[src/rtl/tc_timer_pkg.sv]
// Shared constants for the tc_timer countdown timer: FSM state encodings,
// register word offsets, CTRL bit positions and small CTRL pack helpers.
package tc_timer_pkg;

  // FSM state encodings
  localparam logic [1:0] ST_IDLE = 2'd0;
  localparam logic [1:0] ST_LOAD = 2'd1;
  localparam logic [1:0] ST_CNT  = 2'd2;
  localparam logic [1:0] ST_INT  = 2'd3;

  // Register word offsets (byte address bits [3:2])
  localparam logic [1:0] ADDR_CTRL   = 2'd0;
  localparam logic [1:0] ADDR_PRESET = 2'd1;
  localparam logic [1:0] ADDR_COUNT  = 2'd2;
  localparam logic [1:0] ADDR_RSVD   = 2'd3;

  // CTRL bit positions
  localparam int CTRL_ENABLE_BIT = 0;
  localparam int CTRL_MODE_LSB   = 1;
  localparam int CTRL_MODE_MSB   = 2;
  localparam int CTRL_IM_BIT     = 3;

  // MODE field values; anything other than RELOAD behaves as one-shot
  localparam logic [1:0] MODE_ONESHOT = 2'd0;
  localparam logic [1:0] MODE_RELOAD  = 2'd1;

  typedef struct packed {
    logic       im;
    logic [1:0] mode;
    logic       enable;
  } ctrl_t;

  // Place the CTRL fields at their bit positions; unused bits read as zero.
  function automatic logic [31:0] ctrl_word(input ctrl_t c);
    logic [31:0] w;
    w = '0;
    w[CTRL_ENABLE_BIT]             = c.enable;
    w[CTRL_MODE_MSB:CTRL_MODE_LSB] = c.mode;
    w[CTRL_IM_BIT]                 = c.im;
    return w;
  endfunction

endpackage

[src/rtl/tc_timer.sv]
// tc_timer: memory-mapped countdown timer with CTRL/PRESET/COUNT registers,
// a four-state FSM (IDLE, LOAD, CNT, INT) and a maskable interrupt.
// Optional feature macro: TC_MODE1_EN enables MODE=1 auto-reload. Without
// it the MODE field reads as zero, ignores writes, and every expiry is a
// one-shot expiry.
module tc_timer
  import tc_timer_pkg::*;
(
  input  logic        clk,
  input  logic        reset,
  input  logic [1:0]  addr,
  input  logic        we,
  input  logic [31:0] din,
  output logic [31:0] dout,
  output logic        irq
);

  ctrl_t       ctrl;
  logic [31:0] preset;
  logic [31:0] count;
  logic        irq_status;
  logic [1:0]  state;

  logic        ctrl_wr;
  logic        preset_wr;
  logic        count_expiring;
  logic        auto_reload;
  logic [1:0]  mode_in;

  assign ctrl_wr        = we && (addr == ADDR_CTRL);
  assign preset_wr      = we && (addr == ADDR_PRESET);
  assign count_expiring = (count <= 32'd1);

`ifdef TC_MODE1_EN
  assign mode_in     = din[CTRL_MODE_MSB:CTRL_MODE_LSB];
  assign auto_reload = (ctrl.mode == MODE_RELOAD);
`else
  assign mode_in     = MODE_ONESHOT;
  assign auto_reload = 1'b0;
`endif

  // The interrupt line comes only from registered state so it cannot glitch.
  assign irq = ctrl.im & irq_status;

  // Register file and FSM share one block so a bus write to CTRL or PRESET
  // visibly overrides whatever the FSM would have done in the same cycle.
  always_ff @(posedge clk or posedge reset) begin
    if (reset) begin
      ctrl       <= '0;
      preset     <= '0;
      count      <= '0;
      irq_status <= 1'b0;
      state      <= ST_IDLE;
    end else if (ctrl_wr || preset_wr) begin
      if (ctrl_wr) begin
        ctrl.enable <= din[CTRL_ENABLE_BIT];
        ctrl.mode   <= mode_in;
        ctrl.im     <= din[CTRL_IM_BIT];
      end
      if (preset_wr) begin
        preset <= din;
      end
      irq_status <= 1'b0;
      state      <= ST_IDLE;
    end else begin
      case (state)
        ST_IDLE: begin
          if (ctrl.enable) begin
            state <= ST_LOAD;
          end
        end
        ST_LOAD: begin
          count      <= preset;
          irq_status <= 1'b0;
          state      <= ST_CNT;
        end
        ST_CNT: begin
          if (!ctrl.enable) begin
            state <= ST_IDLE;
          end else if (!count_expiring) begin
            count <= count - 32'd1;
          end else begin
            count      <= '0;
            irq_status <= 1'b1;
            state      <= ST_INT;
          end
        end
        ST_INT: begin
          if (auto_reload) begin
            irq_status <= 1'b0;
          end else begin
            ctrl.enable <= 1'b0;
          end
          state <= ST_IDLE;
        end
        default: begin
          state <= ST_IDLE;
        end
      endcase
    end
  end

  // Combinational read mux; shows register contents before any pending write.
  always_comb begin
    dout = '0;
    case (addr)
      ADDR_CTRL:   dout = ctrl_word(ctrl);
      ADDR_PRESET: dout = preset;
      ADDR_COUNT:  dout = count;
      ADDR_RSVD:   dout = '0;
      default:     dout = '0;
    endcase
  end

endmodule
[config.mk]
export PLATFORM = asap7
export DESIGN_NAME = tc_timer
export DESIGN_NICKNAME = d
export VERILOG_FILES = /design/src/rtl/tc_timer_pkg.sv /design/src/rtl/tc_timer.sv
export SDC_FILE = /design/constraint.sdc
export NUM_CORES = 1
export LEC_CHECK = 0
export ABC_AREA = 0
export BUFFER_PORTS_ARGS = -buffer_cell BUFx2_ASAP7_75t_R
export CAP_MARGIN = 20
export CORE_MARGIN = 1
export CORE_UTILIZATION = 59
export CORNER = WC
export DETAILED_ROUTE_END_ITERATION = 16
export PLACE_DENSITY = 0.86
export SETUP_SLACK_MARGIN = 2.0
export SYNTH_ARGS = -nofsm -noshare
export SYNTH_HDL_FRONTEND = slang
export SYNTH_SLANG_ARGS = --single-unit
[constraint.sdc]
# times in ps, capacitances in fF
create_clock -name clk -period 530 [get_ports clk]
set_clock_uncertainty 20 [all_clocks]
set_input_delay 132.5 -clock clk [delete_from_list [all_inputs] [get_ports clk]]
set_output_delay 132.5 -clock clk [all_outputs]
set_load 5 [all_outputs]
==> impl_summary.log, run 1 <==
INFO  metric status = finished clean
INFO  metric drt_total_wl = 1410 um
INFO  metric fmax = 1920 MHz
INFO  metric drt_iter0_drc = about 120
INFO  metric grt_use_total = between 10% and 20%
INFO  metric floorplan.core_area = 107 um2
INFO  metric count_of_unresolved_drc_violations_after_routing = 0
INFO  metric critical_path.cell_chain = BUFx2, INVx1, NAND2x1, BUFx6f, OAI22x1, BUFx2
INFO  metric period_share = 98.4%
INFO  metric worstHoldPathCells = 2
INFO  metric die_y = between 10 and 15 um
INFO  metric detail_route.vias_per_cell = approximately 7.5
INFO  metric timing.critical_path.max_delay_family = buffers and inverters
INFO  metric crit_buf_inv = 4
INFO  metric timing.final.max_slew_violations = 0
INFO  metric synth-seq-area-share = 39.9%
INFO  metric path_common_cell = BUFx2_ASAP7_75t_R
INFO  metric worst_margin_pin_slew = 185 ps
INFO  metric maxCapViolations = 0
INFO  metric cts_max_path_buffers = 2
INFO  metric critPathSlowestCell = BUFx6f_ASAP7_75t_R
INFO  metric area.sequential = 26.2 um2
INFO  metric clock_slew_at_reported_path_ffs = 56 ps
INFO  metric gpl.final_weighted_congestion = ~0.57
INFO  metric rr_startpoint = count[13]
INFO  metric reg2reg_depth = 5
INFO  metric ys_seq_elements = slightly below 70
INFO  metric ctsHoldBuffers = 0
INFO  metric grt_first_pass_wirelength = between 2000 and 2500 um
INFO  metric multi_input_area = 34.7 um2
INFO  metric holdPathEnd = preset[15]
INFO  metric nNetsFinal = 635
INFO  metric layout.cells.most_common = BUFx2_ASAP7_75t_R
INFO  metric insertedDiodeCount = 0
INFO  metric worst_skew_pair.late_latency = 102 ps
INFO  metric nFillCells = 544
INFO  metric layout.cells.non_filler = 679
INFO  metric setup_violations = 0
INFO  metric synth_cell_types = 30
INFO  metric floorplan.die.width = 12.5 um
INFO  metric criticalPathCategory = in2out
INFO  metric cp-end-kind = primary output
INFO  metric startpoint_of_the_lowest_slack_hold_path = din[15]
INFO  metric floorplan.initialDensity = around three fifths
INFO  metric clock_tree.root_cell = BUFx2_ASAP7_75t_R
INFO  metric layout-drive-gt1-share = 40.6%
INFO  metric dp_cells = 660
INFO  metric layout.core_utilization = 72.6%
INFO  metric arrival = 369 ps
INFO  metric worst_r2r_endpoint = count[27]
INFO  metric tritoncts = built
INFO  metric timing.critical_path.slowest_cell_delay = 52 ps
INFO  metric grt_max_degree = 39
INFO  metric via_count = around 5000
INFO  metric pin_count = 70
INFO  metric grt_setup_unrepaired = yes
INFO  metric flow.area_growth_from_synthesis = 19.0%
INFO  metric floorplan.rows = 38
INFO  metric portBuffers = 69
INFO  metric finalHoldViolCount = 0
INFO  metric synthCells = around 450
INFO  metric dp.final_hpwl = 1030 um
INFO  metric post_synth.cell_area_avg = 0.147 um2
INFO  metric timing.slew.headroom = 42.3%
INFO  metric yosysWarningCount = 1
INFO  metric route.antenna.remaining_nets = 0
INFO  metric power_per_cell_area = 7300 nW/um2
INFO  metric worst_ir_drop_vdd = between 3000 and 4000 uV
INFO  metric clock_net_sink_count = slightly below 70
INFO  metric drt-wirelength-per-cell = 2.08 um
INFO  metric detail_route.first_pass.iterations = 4
INFO  metric gr-total-overflow = 0
INFO  metric cp.required = 378 ps
INFO  metric cts_made_buffers = 9
INFO  metric h-tree-depth = 3
INFO  metric setup.reg_to_reg.worst_slack = 35 ps
INFO  metric leakage_power = approximately 740 nW
INFO  metric grt_pass1_vias = 4774
INFO  metric die-area = 157 um2
INFO  metric critPathMaxFanout = 13
INFO  metric final_critical_path_time_including_i_o_delays_and_setup = about 520 ps
INFO  metric layout_common_cells = BUFx2_ASAP7_75t_R (117), DFFASRHQNx1_ASAP7_75t_R (69), TIEHIx1_ASAP7_75t_R (69), OA21x2_ASAP7_75t_R (59), OAI22x1_ASAP7_75t_R (59)
INFO  metric start_kind = primary input
INFO  metric synth_area = roughly 66 um2
INFO  metric worstHoldPathType = in2reg
## registers in the layout, indices dropped and copies added (netlist names)
signal      cells
count          32
ctrl            2
irq_status      1
preset         32
state           2
## power breakdown
part           total [W]  internal, W  switching, W
clock network  0.0000780    0.0000373     0.0000407
logic           0.000280     0.000123      0.000156
registers       0.000212     0.000172     0.0000399
## worst register-to-register path, stage by stage (launching register included)
cell	delay [ps]
DFFASRHQNx1_ASAP7_75t_R	132
AND4x1_ASAP7_75t_R	74
AND5x1_ASAP7_75t_R	115
NAND3x1_ASAP7_75t_R	44
OA22x2_ASAP7_75t_R	53
OAI22x1_ASAP7_75t_R	21
## cell families (layout without fill, tap and decap cells)
logic type	Yosys count	count (layout)	share of synthesized area (%)
AO/OA/AOI/OAI	173	173	33.5
buffers and inverters	68	158	7.20
flip-flops	69	69	39.9
other	1	69	0.0667
AND/OR/NAND/NOR	134	134	19.4
## cell type report
type | count | share of cell area (%)
flip-flops and latches | 69 | 33.5
inverters | 24 | 1.40
clock buffers | 16 | 2.02
repair buffers | 118 | 11.9
well taps | 76 | 2.84
tie cells | 69 | 3.87
multi-input cells | 307 | 44.4
## metrics by stage
| step | power [W] | setup slack [ps] | area (um2) | TNS [ps] | hold WS, ps |
|---|---|---|---|---|---|
| detailed placement | 0.000491 | 7.12 | 76.2 | 0 | 75.1 |
| global route | 0.000589 | -0.107 | 78.0 | -0.179 | 21.2 |
| global placement | 0.000486 | 13.6 | 76.2 | 0 | 72.8 |
| floorplan | 0.000441 | 12.3 | 68.6 | 0 | 67.5 |
| CTS | 0.000567 | 6.65 | 77.8 | 0 | 31.1 |
| finish | 0.000570 | 8.27 | 78.0 | 0 | 34.5 |
## synthesized netlist by cell type
master | count | area, um2
TIEHIx1_ASAP7_75t_R | 1 | 0.0437
AND4x1_ASAP7_75t_R | 12 | 1.22
OA22x2_ASAP7_75t_R | 20 | 2.92
AND3x1_ASAP7_75t_R | 25 | 2.19
AO221x1_ASAP7_75t_R | 3 | 0.437
AO21x1_ASAP7_75t_R | 14 | 1.22
DFFASRHQNx1_ASAP7_75t_R | 69 | 26.2
BUFx3_ASAP7_75t_R | 14 | 1.22
INVx1_ASAP7_75t_R | 24 | 1.05
OR4x1_ASAP7_75t_R | 3 | 0.306
OR2x2_ASAP7_75t_R | 2 | 0.175
OR5x1_ASAP7_75t_R | 3 | 0.350
NOR2x1_ASAP7_75t_R | 4 | 0.350
OA21x2_ASAP7_75t_R | 59 | 6.02
NAND3x1_ASAP7_75t_R | 7 | 1.12
OR3x1_ASAP7_75t_R | 2 | 0.175
BUFx4f_ASAP7_75t_R | 1 | 0.117
AO32x1_ASAP7_75t_R | 1 | 0.117
AND5x1_ASAP7_75t_R | 6 | 0.700
OA211x2_ASAP7_75t_R | 2 | 0.233
AO22x1_ASAP7_75t_R | 1 | 0.131
BUFx2_ASAP7_75t_R | 26 | 1.90
AOI21x1_ASAP7_75t_R | 2 | 0.233
AO31x2_ASAP7_75t_R | 1 | 0.233
BUFx6f_ASAP7_75t_R | 3 | 0.437
OA31x2_ASAP7_75t_R | 5 | 1.09
OAI21x1_ASAP7_75t_R | 6 | 0.700
NAND2x1_ASAP7_75t_R | 51 | 4.46
OAI22x1_ASAP7_75t_R | 59 | 8.60
AND2x2_ASAP7_75t_R | 19 | 1.66
## what timing repair did
item | in CTS | in global routing
endpoints found under the setup margin | 0 | 19
setup buffers | 0 | 3
resized for setup | 0 | 2
## how the worst max path moves through the flow
stage / startpoint / endpoint / cells after the start
after global placement: addr[1] / dout[14] / 6
after global routing: addr[1] / dout[9] / 6
after CTS: addr[0] / dout[3] / 6
after floorplan: addr[0] / dout[0] / 5
after detailed placement: addr[0] / dout[3] / 6
final: addr[1] / dout[11] / 6
## routing by layer
metal	part of all wire [%]	GRT usage, %	vias to the layer above	wire length (um)
M1	-	-	1866	-
M2	34	26.3	2753	476
M3	49	21.1	428	687
M4	14	3.10	55	196
M5	3.5	4.20	0	50
M6	0	0	0	0
M7	0	0	-	0
(Power assumes the default switching activity.)
==> run 2: changes to the inputs <==
--- a/config.mk
+++ b/config.mk
@@ -11,6 +11,7 @@
 export CORE_MARGIN = 1
 export CORE_UTILIZATION = 59
 export CORNER = WC
+export CTS_CLUSTER_DIAMETER = 10
 export DETAILED_ROUTE_END_ITERATION = 16
 export PLACE_DENSITY = 0.86
 export SETUP_SLACK_MARGIN = 2.0
==> constraint.sdc (replaced) <==
# times in ps, capacitances in fF
create_clock -name clk -period 585 [get_ports clk]
set_clock_uncertainty 20 [all_clocks]
set_input_delay 146.25 -clock clk [delete_from_list [all_inputs] [get_ports clk]]
set_output_delay 146.25 -clock clk [all_outputs]
set_load 5 [all_outputs]
==> run 2 against run 1 <==
Against the previous run:
- utilization decreased by 1.6 points
- critical endpoint is now dout[19]
- sequential share of layout area increased by 0.74 points
- sequential power decreased by 5%
- critical path type unchanged
==> impl_summary.log, run 2 (synthesis results as in run 1) <==
INFO  metric clock_tree.root_cell = BUFx2_ASAP7_75t_R
INFO  metric critical_path.cell_chain = BUFx2, INVx1, NAND2x1, BUFx6f, OAI22x1, BUFx2
INFO  metric floorplan.die.width = roughly 13 um
INFO  metric grt_use_total = between 10% and 20%
INFO  metric critPathMaxFanout = 32
INFO  metric status = finished clean
INFO  metric leakage_power = about 710 nW
INFO  metric timing.slew.headroom = 38.0%
INFO  metric grt_max_degree = 44
INFO  metric dp.final_hpwl = 978 um
INFO  metric crit_buf_inv = 4
INFO  metric via_count = 5061
INFO  metric criticalPathCategory = in2out
INFO  metric gpl.final_weighted_congestion = between 0.5 and 0.6
INFO  metric reg_top3 = count: 32 flops, preset: 32 flops
INFO  metric route.antenna.remaining_nets = 0
INFO  metric arrival = 384 ps
INFO  metric grt_first_pass_wirelength = 2260 um
INFO  metric flow.area_growth_from_synthesis = 16.4%
INFO  metric cp.required = 419 ps
INFO  metric final_critical_path_time_including_i_o_delays_and_setup = 550 ps
INFO  metric portBuffers = 69
INFO  metric floorplan.rows = 38
INFO  metric floorplan.initialDensity = between 60% and 70%
INFO  metric cts_made_buffers = 9
INFO  metric layout_common_cells = BUFx2_ASAP7_75t_R (98), DFFASRHQNx1_ASAP7_75t_R (69), TIEHIx1_ASAP7_75t_R (69), OA21x2_ASAP7_75t_R (59), OAI22x1_ASAP7_75t_R (59)
INFO  metric drt_total_wl = between 1000 and 1500 um
INFO  metric cts_max_path_buffers = 2
INFO  metric path_common_cell = BUFx2_ASAP7_75t_R
INFO  metric period_share = 94.1%
INFO  metric timing.final.max_slew_violations = 0
INFO  metric worst_ir_drop_vdd = around 3400 uV
INFO  metric tritoncts = built
INFO  metric layout.cells.most_common = BUFx2_ASAP7_75t_R
INFO  metric pin_count = 70
INFO  metric worst_margin_pin_slew = 198 ps
INFO  metric insertedDiodeCount = 0
INFO  metric start_kind = primary input
INFO  metric nFillCells = 556
INFO  metric grt_pass1_vias = ~4600
INFO  metric cts_setup_buffers = 0
INFO  metric postCtsResizedCells = 0
INFO  metric clock_slew_at_reported_path_ffs = 54 ps
INFO  metric grt_setup_unrepaired = no
INFO  metric critPathSlowestCell = BUFx6f_ASAP7_75t_R
INFO  metric finalWorstSetupSlack = 34.5 ps
INFO  metric clock_net_sink_count = just under 70
INFO  metric ctsHoldBuffers = 0
INFO  metric worstHoldPathType = in2reg
INFO  metric floorplan.core_area = roughly 110 um2
INFO  metric fmax = 1820 MHz
INFO  metric drt-wirelength-per-cell = 2.11 um
INFO  metric setup_violations = 0
INFO  metric detail_route.vias_per_cell = 7.69
INFO  metric tns = 0 ps
INFO  metric count_of_unresolved_drc_violations_after_routing = 0
INFO  metric die-area = roughly 160 um2
INFO  metric worst_skew_pair.late_latency = 101 ps
INFO  metric power_per_cell_area = 6630 nW/um2
INFO  metric maxCapViolations = 0
INFO  metric detail_route.first_pass.iterations = 4
INFO  metric h-tree-depth = 3
INFO  metric timing.critical_path.slowest_cell_delay = 62 ps
INFO  metric drt_iter0_drc = 122
INFO  metric timing.critical_path.max_delay_family = buffers and inverters
INFO  metric cp-end-kind = primary output
INFO  metric layout-drive-gt1-share = 38.5%
INFO  metric nNetsFinal = 616
INFO  metric place_ws = ~40 ps
INFO  metric finalHoldViolCount = 0
INFO  metric die_y = around 13 um
INFO  metric gr-total-overflow = 0
[run 2: power by group]
part	switching, W	internal (W)	leakage, nW
logic	0.000130	0.000103	513
clock network	0.0000364	0.0000356	25.9
registers	0.0000452	0.000156	175
total	0.000211	0.000294	714
[run 2: layout make-up]
cell class | instances | area, um2 | area share (%)
Clock buffer | 14 | 1.56 | 2.04
Inverter | 24 | 1.09 | 1.43
Multi-Input combinational cell | 307 | 34.7 | 45.4
Sequential cell | 69 | 26.2 | 34.3
Tap cell | 76 | 2.22 | 2.90
Tie cell | 69 | 3.02 | 3.95
Timing Repair Buffer | 99 | 7.63 | 9.99
[run 2: path summary, 6_finish.rpt]
path | from | end | slack (ps) | depth (start not counted)
hold / removal | din[26] | preset[26] | 50 | 2
setup reg to reg | count[4] | count[23] | 64 | 5
hold reg to reg | count[17] | count[17] | 74 | 1
max in group asynchronous | reset | preset[24] | 335 | 3
setup / recovery | addr[0] | dout[19] | 35 | 6
min in group asynchronous | reset | preset[1] | 66 | 2
[run 2: worst register-to-register path: stages (launching register included)]
cell,delay [ps]
DFFASRHQNx1_ASAP7_75t_R,132
AND5x1_ASAP7_75t_R,99
AND4x1_ASAP7_75t_R,130
AND5x1_ASAP7_75t_R,80
OA21x2_ASAP7_75t_R,35
OAI22x1_ASAP7_75t_R,17
[run 2: routing by layer]
metal / part of all wire (%) / global-route usage (%) / routed length, um / vias up
M6: 0 / 0 / 0 / 0
M1: - / - / - / 1826
M4: 14 / 4.51 / 189 / 46
M2: 35 / 25.4 / 479 / 2775
M7: 0 / 0 / 0 / -
M5: 2.5 / 2.51 / 35 / 0
M3: 49 / 21.0 / 683 / 414
[run 2: per-stage QoR]
step	area, um2	hold WS [ps]	util, %	std cells	power [W]
final	76.3	49.6	71.0	658	0.000506
after global routing	76.3	38.0	71.0	658	0.000523
after CTS	76.3	46.4	71.0	658	0.000505
after detailed placement	74.8	74.5	69.6	644	0.000434
after global placement	74.8	72.8	69.6	644	0.000430
after floorplan	68.6	67.5	-	513	0.000400
==> run 3: changes to the inputs <==
==> constraint.sdc (replaced) <==
# times in ps, capacitances in fF
create_clock -name clk -period 585 [get_ports clk]
set_clock_uncertainty 20 [all_clocks]
set_input_delay 146.25 -clock clk [delete_from_list [all_inputs] [get_ports clk]]
set_output_delay 146.25 -clock clk [all_outputs]
set_load 1 [all_outputs]
==> run 3 against run 2 <==
Against the previous run:
- design area about the same
- fmax up 1.0%
- die area did not move
- clock power shrank 3.1%
- non-clock buffer count increased by 1
- via count is 1.7% lower
- sequential share of layout area about the same
==> impl_summary.log, run 3 (synthesis results as in run 1) <==
INFO  metric tritoncts = built
INFO  metric postCtsResizedCells = 0
INFO  metric finalHoldViolCount = 0
INFO  metric drt_total_wl = between 1000 and 1500 um
INFO  metric place_ws = between 40 and 50 ps
INFO  metric cp-end-kind = primary output
INFO  metric reg_top3 = count: 32 flops, preset: 32 flops
INFO  metric route.antenna.remaining_nets = 0
INFO  metric ctsHoldBuffers = 0
INFO  metric fmax = 1830 MHz
INFO  metric nFillCells = slightly below 600
INFO  metric grt_first_pass_wirelength = 2240 um
INFO  metric maxCapViolations = 0
INFO  metric cp.required = 419 ps
INFO  metric nNetsFinal = slightly above 600
INFO  metric start_kind = primary input
INFO  metric insertedDiodeCount = 0
INFO  metric cts_made_buffers = 9
INFO  metric h-tree-depth = 3
INFO  metric worst_margin_pin_slew = around 170 ps
INFO  metric via_count = roughly 5000
INFO  metric cts_max_path_buffers = 2
INFO  metric tns = 0 ps
INFO  metric die-area = 157 um2
INFO  metric grt_use_total = a little over a tenth
INFO  metric gr-total-overflow = 0
INFO  metric layout_common_cells = BUFx2_ASAP7_75t_R (102), DFFASRHQNx1_ASAP7_75t_R (69), TIEHIx1_ASAP7_75t_R (69), OA21x2_ASAP7_75t_R (59), OAI22x1_ASAP7_75t_R (59)
INFO  metric power_per_cell_area = 6380 nW/um2
INFO  metric pin_count = 70
INFO  metric worst_skew_pair.late_latency = 97 ps
INFO  metric arrival = 379 ps
INFO  metric layout.cells.most_common = BUFx2_ASAP7_75t_R
INFO  metric global_route.peak_usage_layer = M2
INFO  metric post_dp_cell_area = ~75 um2
INFO  metric detail_route.first_pass.iterations = 5
INFO  metric criticalPathCategory = in2out
INFO  metric worst_ir_drop_vdd = about 2900 uV
INFO  metric detail_route.vias_per_cell = 7.53
INFO  metric layout.core_utilization = 71.1%
INFO  metric clock_tree.root_cell = BUFx2_ASAP7_75t_R
INFO  metric drt-wirelength-per-cell = 2.08 um
INFO  metric timing.final.max_slew_violations = 0
INFO  metric portBuffers = 69
INFO  metric finalWorstSetupSlack = 40.0 ps
INFO  metric layout-drive-gt1-share = 38.8%
INFO  metric worstHoldPathType = in2async
INFO  metric final_critical_path_time_including_i_o_delays_and_setup = about 540 ps
INFO  metric floorplan.core_area = around 110 um2
INFO  metric multi_input_area = 34.7 um2
INFO  metric grt_max_degree = 45
INFO  metric m2_wire_length = approximately 500 um
INFO  metric floorplan.die.width = 12.5 um
INFO  metric final.hold.worst_slack = 46.6 ps
INFO  metric clock_slew_at_reported_path_ffs = approximately 52 ps
INFO  metric m3_routed_wirelength = 694 um
INFO  metric count_of_unresolved_drc_violations_after_routing = 0
INFO  metric setup_violations = 0
INFO  metric die_y = ~13 um
INFO  metric grt_setup_unrepaired = no
INFO  metric gr-usage-m4 = between 2 and 3%
INFO  metric floorplan.rows = 38
INFO  metric timing.slew.headroom = 45.5%
INFO  metric drt_iter0_drc = 104
INFO  metric period_share = 93.2%
INFO  metric flow.area_growth_from_synthesis = 16.5%
INFO  metric gpl.final_weighted_congestion = 0.566
INFO  metric grt_pass1_vias = 4542
INFO  metric leakage_power = approximately 710 nW
INFO  metric clock_net_sink_count = 69
INFO  metric critPathMaxFanout = 32
INFO  metric floorplan.initialDensity = between 60 and 70%
INFO  metric m3_usage = between 20% and 30%
INFO  metric wl_m4 = 153 um
INFO  metric area.sequential = 26.2 um2
INFO  metric finalInstanceArea = roughly 76 um2
INFO  metric cts_setup_buffers = 0
INFO  metric dp.final_hpwl = 996 um
INFO  metric groute.layer.m2.usage = 25.4%
INFO  metric setup.reg_to_reg.worst_slack = ~50 ps
INFO  metric status = finished clean
## run 3: metrics by stage
step | power (W) | cells
finish | 0.000487 | 661
global route | 0.000504 | 661
CTS | 0.000485 | 661
detailed placement | 0.000418 | 645
global placement | 0.000413 | 645
floorplan | 0.000383 | 513
## run 3: path summary, 6_finish.rpt
path                       startpoint   endpoint  depth (start not counted)
max in group asynchronous       reset  count[21]                          3
min in group clk               din[8]  preset[8]                          2
setup reg to reg            count[19]  count[22]                          6
setup / recovery              addr[0]   dout[21]                          6
hold / removal                  reset  preset[5]                          2
hold reg to reg             count[17]  count[17]                          1
## run 3: critical path, cell delays in order
cell                 delay, ps
BUFx2_ASAP7_75t_R           33
INVx1_ASAP7_75t_R           31
NAND2x1_ASAP7_75t_R         26
BUFx6f_ASAP7_75t_R          61
OAI22x1_ASAP7_75t_R         32
BUFx2_ASAP7_75t_R           37
## run 3: area by class of cell
type,instances,area share [%]
Multi-Input combinational cell,307,45.4
Sequential cell,69,34.2
Timing Repair Buffer,100,10.1
Tie cell,69,3.95
Tap cell,76,2.90
Clock buffer,14,1.81
Inverter,24,1.43
Clock inverter,2,0.210
## run 3: report_power, final
| part | switching [W] | internal [W] | total [W] |
|---|---|---|---|
| sequential | 0.0000452 | 0.000155 | 0.000201 |
| combinational | 0.000113 | 0.000103 | 0.000216 |
| clock | 0.0000382 | 0.0000316 | 0.0000698 |
| total | 0.000196 | 0.000290 | 0.000487 |
## run 3: layer usage
layer,vias up,share of wire [%]
M7,-,0
M6,0,0
M5,0,1.9
M4,34,11
M3,353,51
M2,2760,36
M1,1830,-
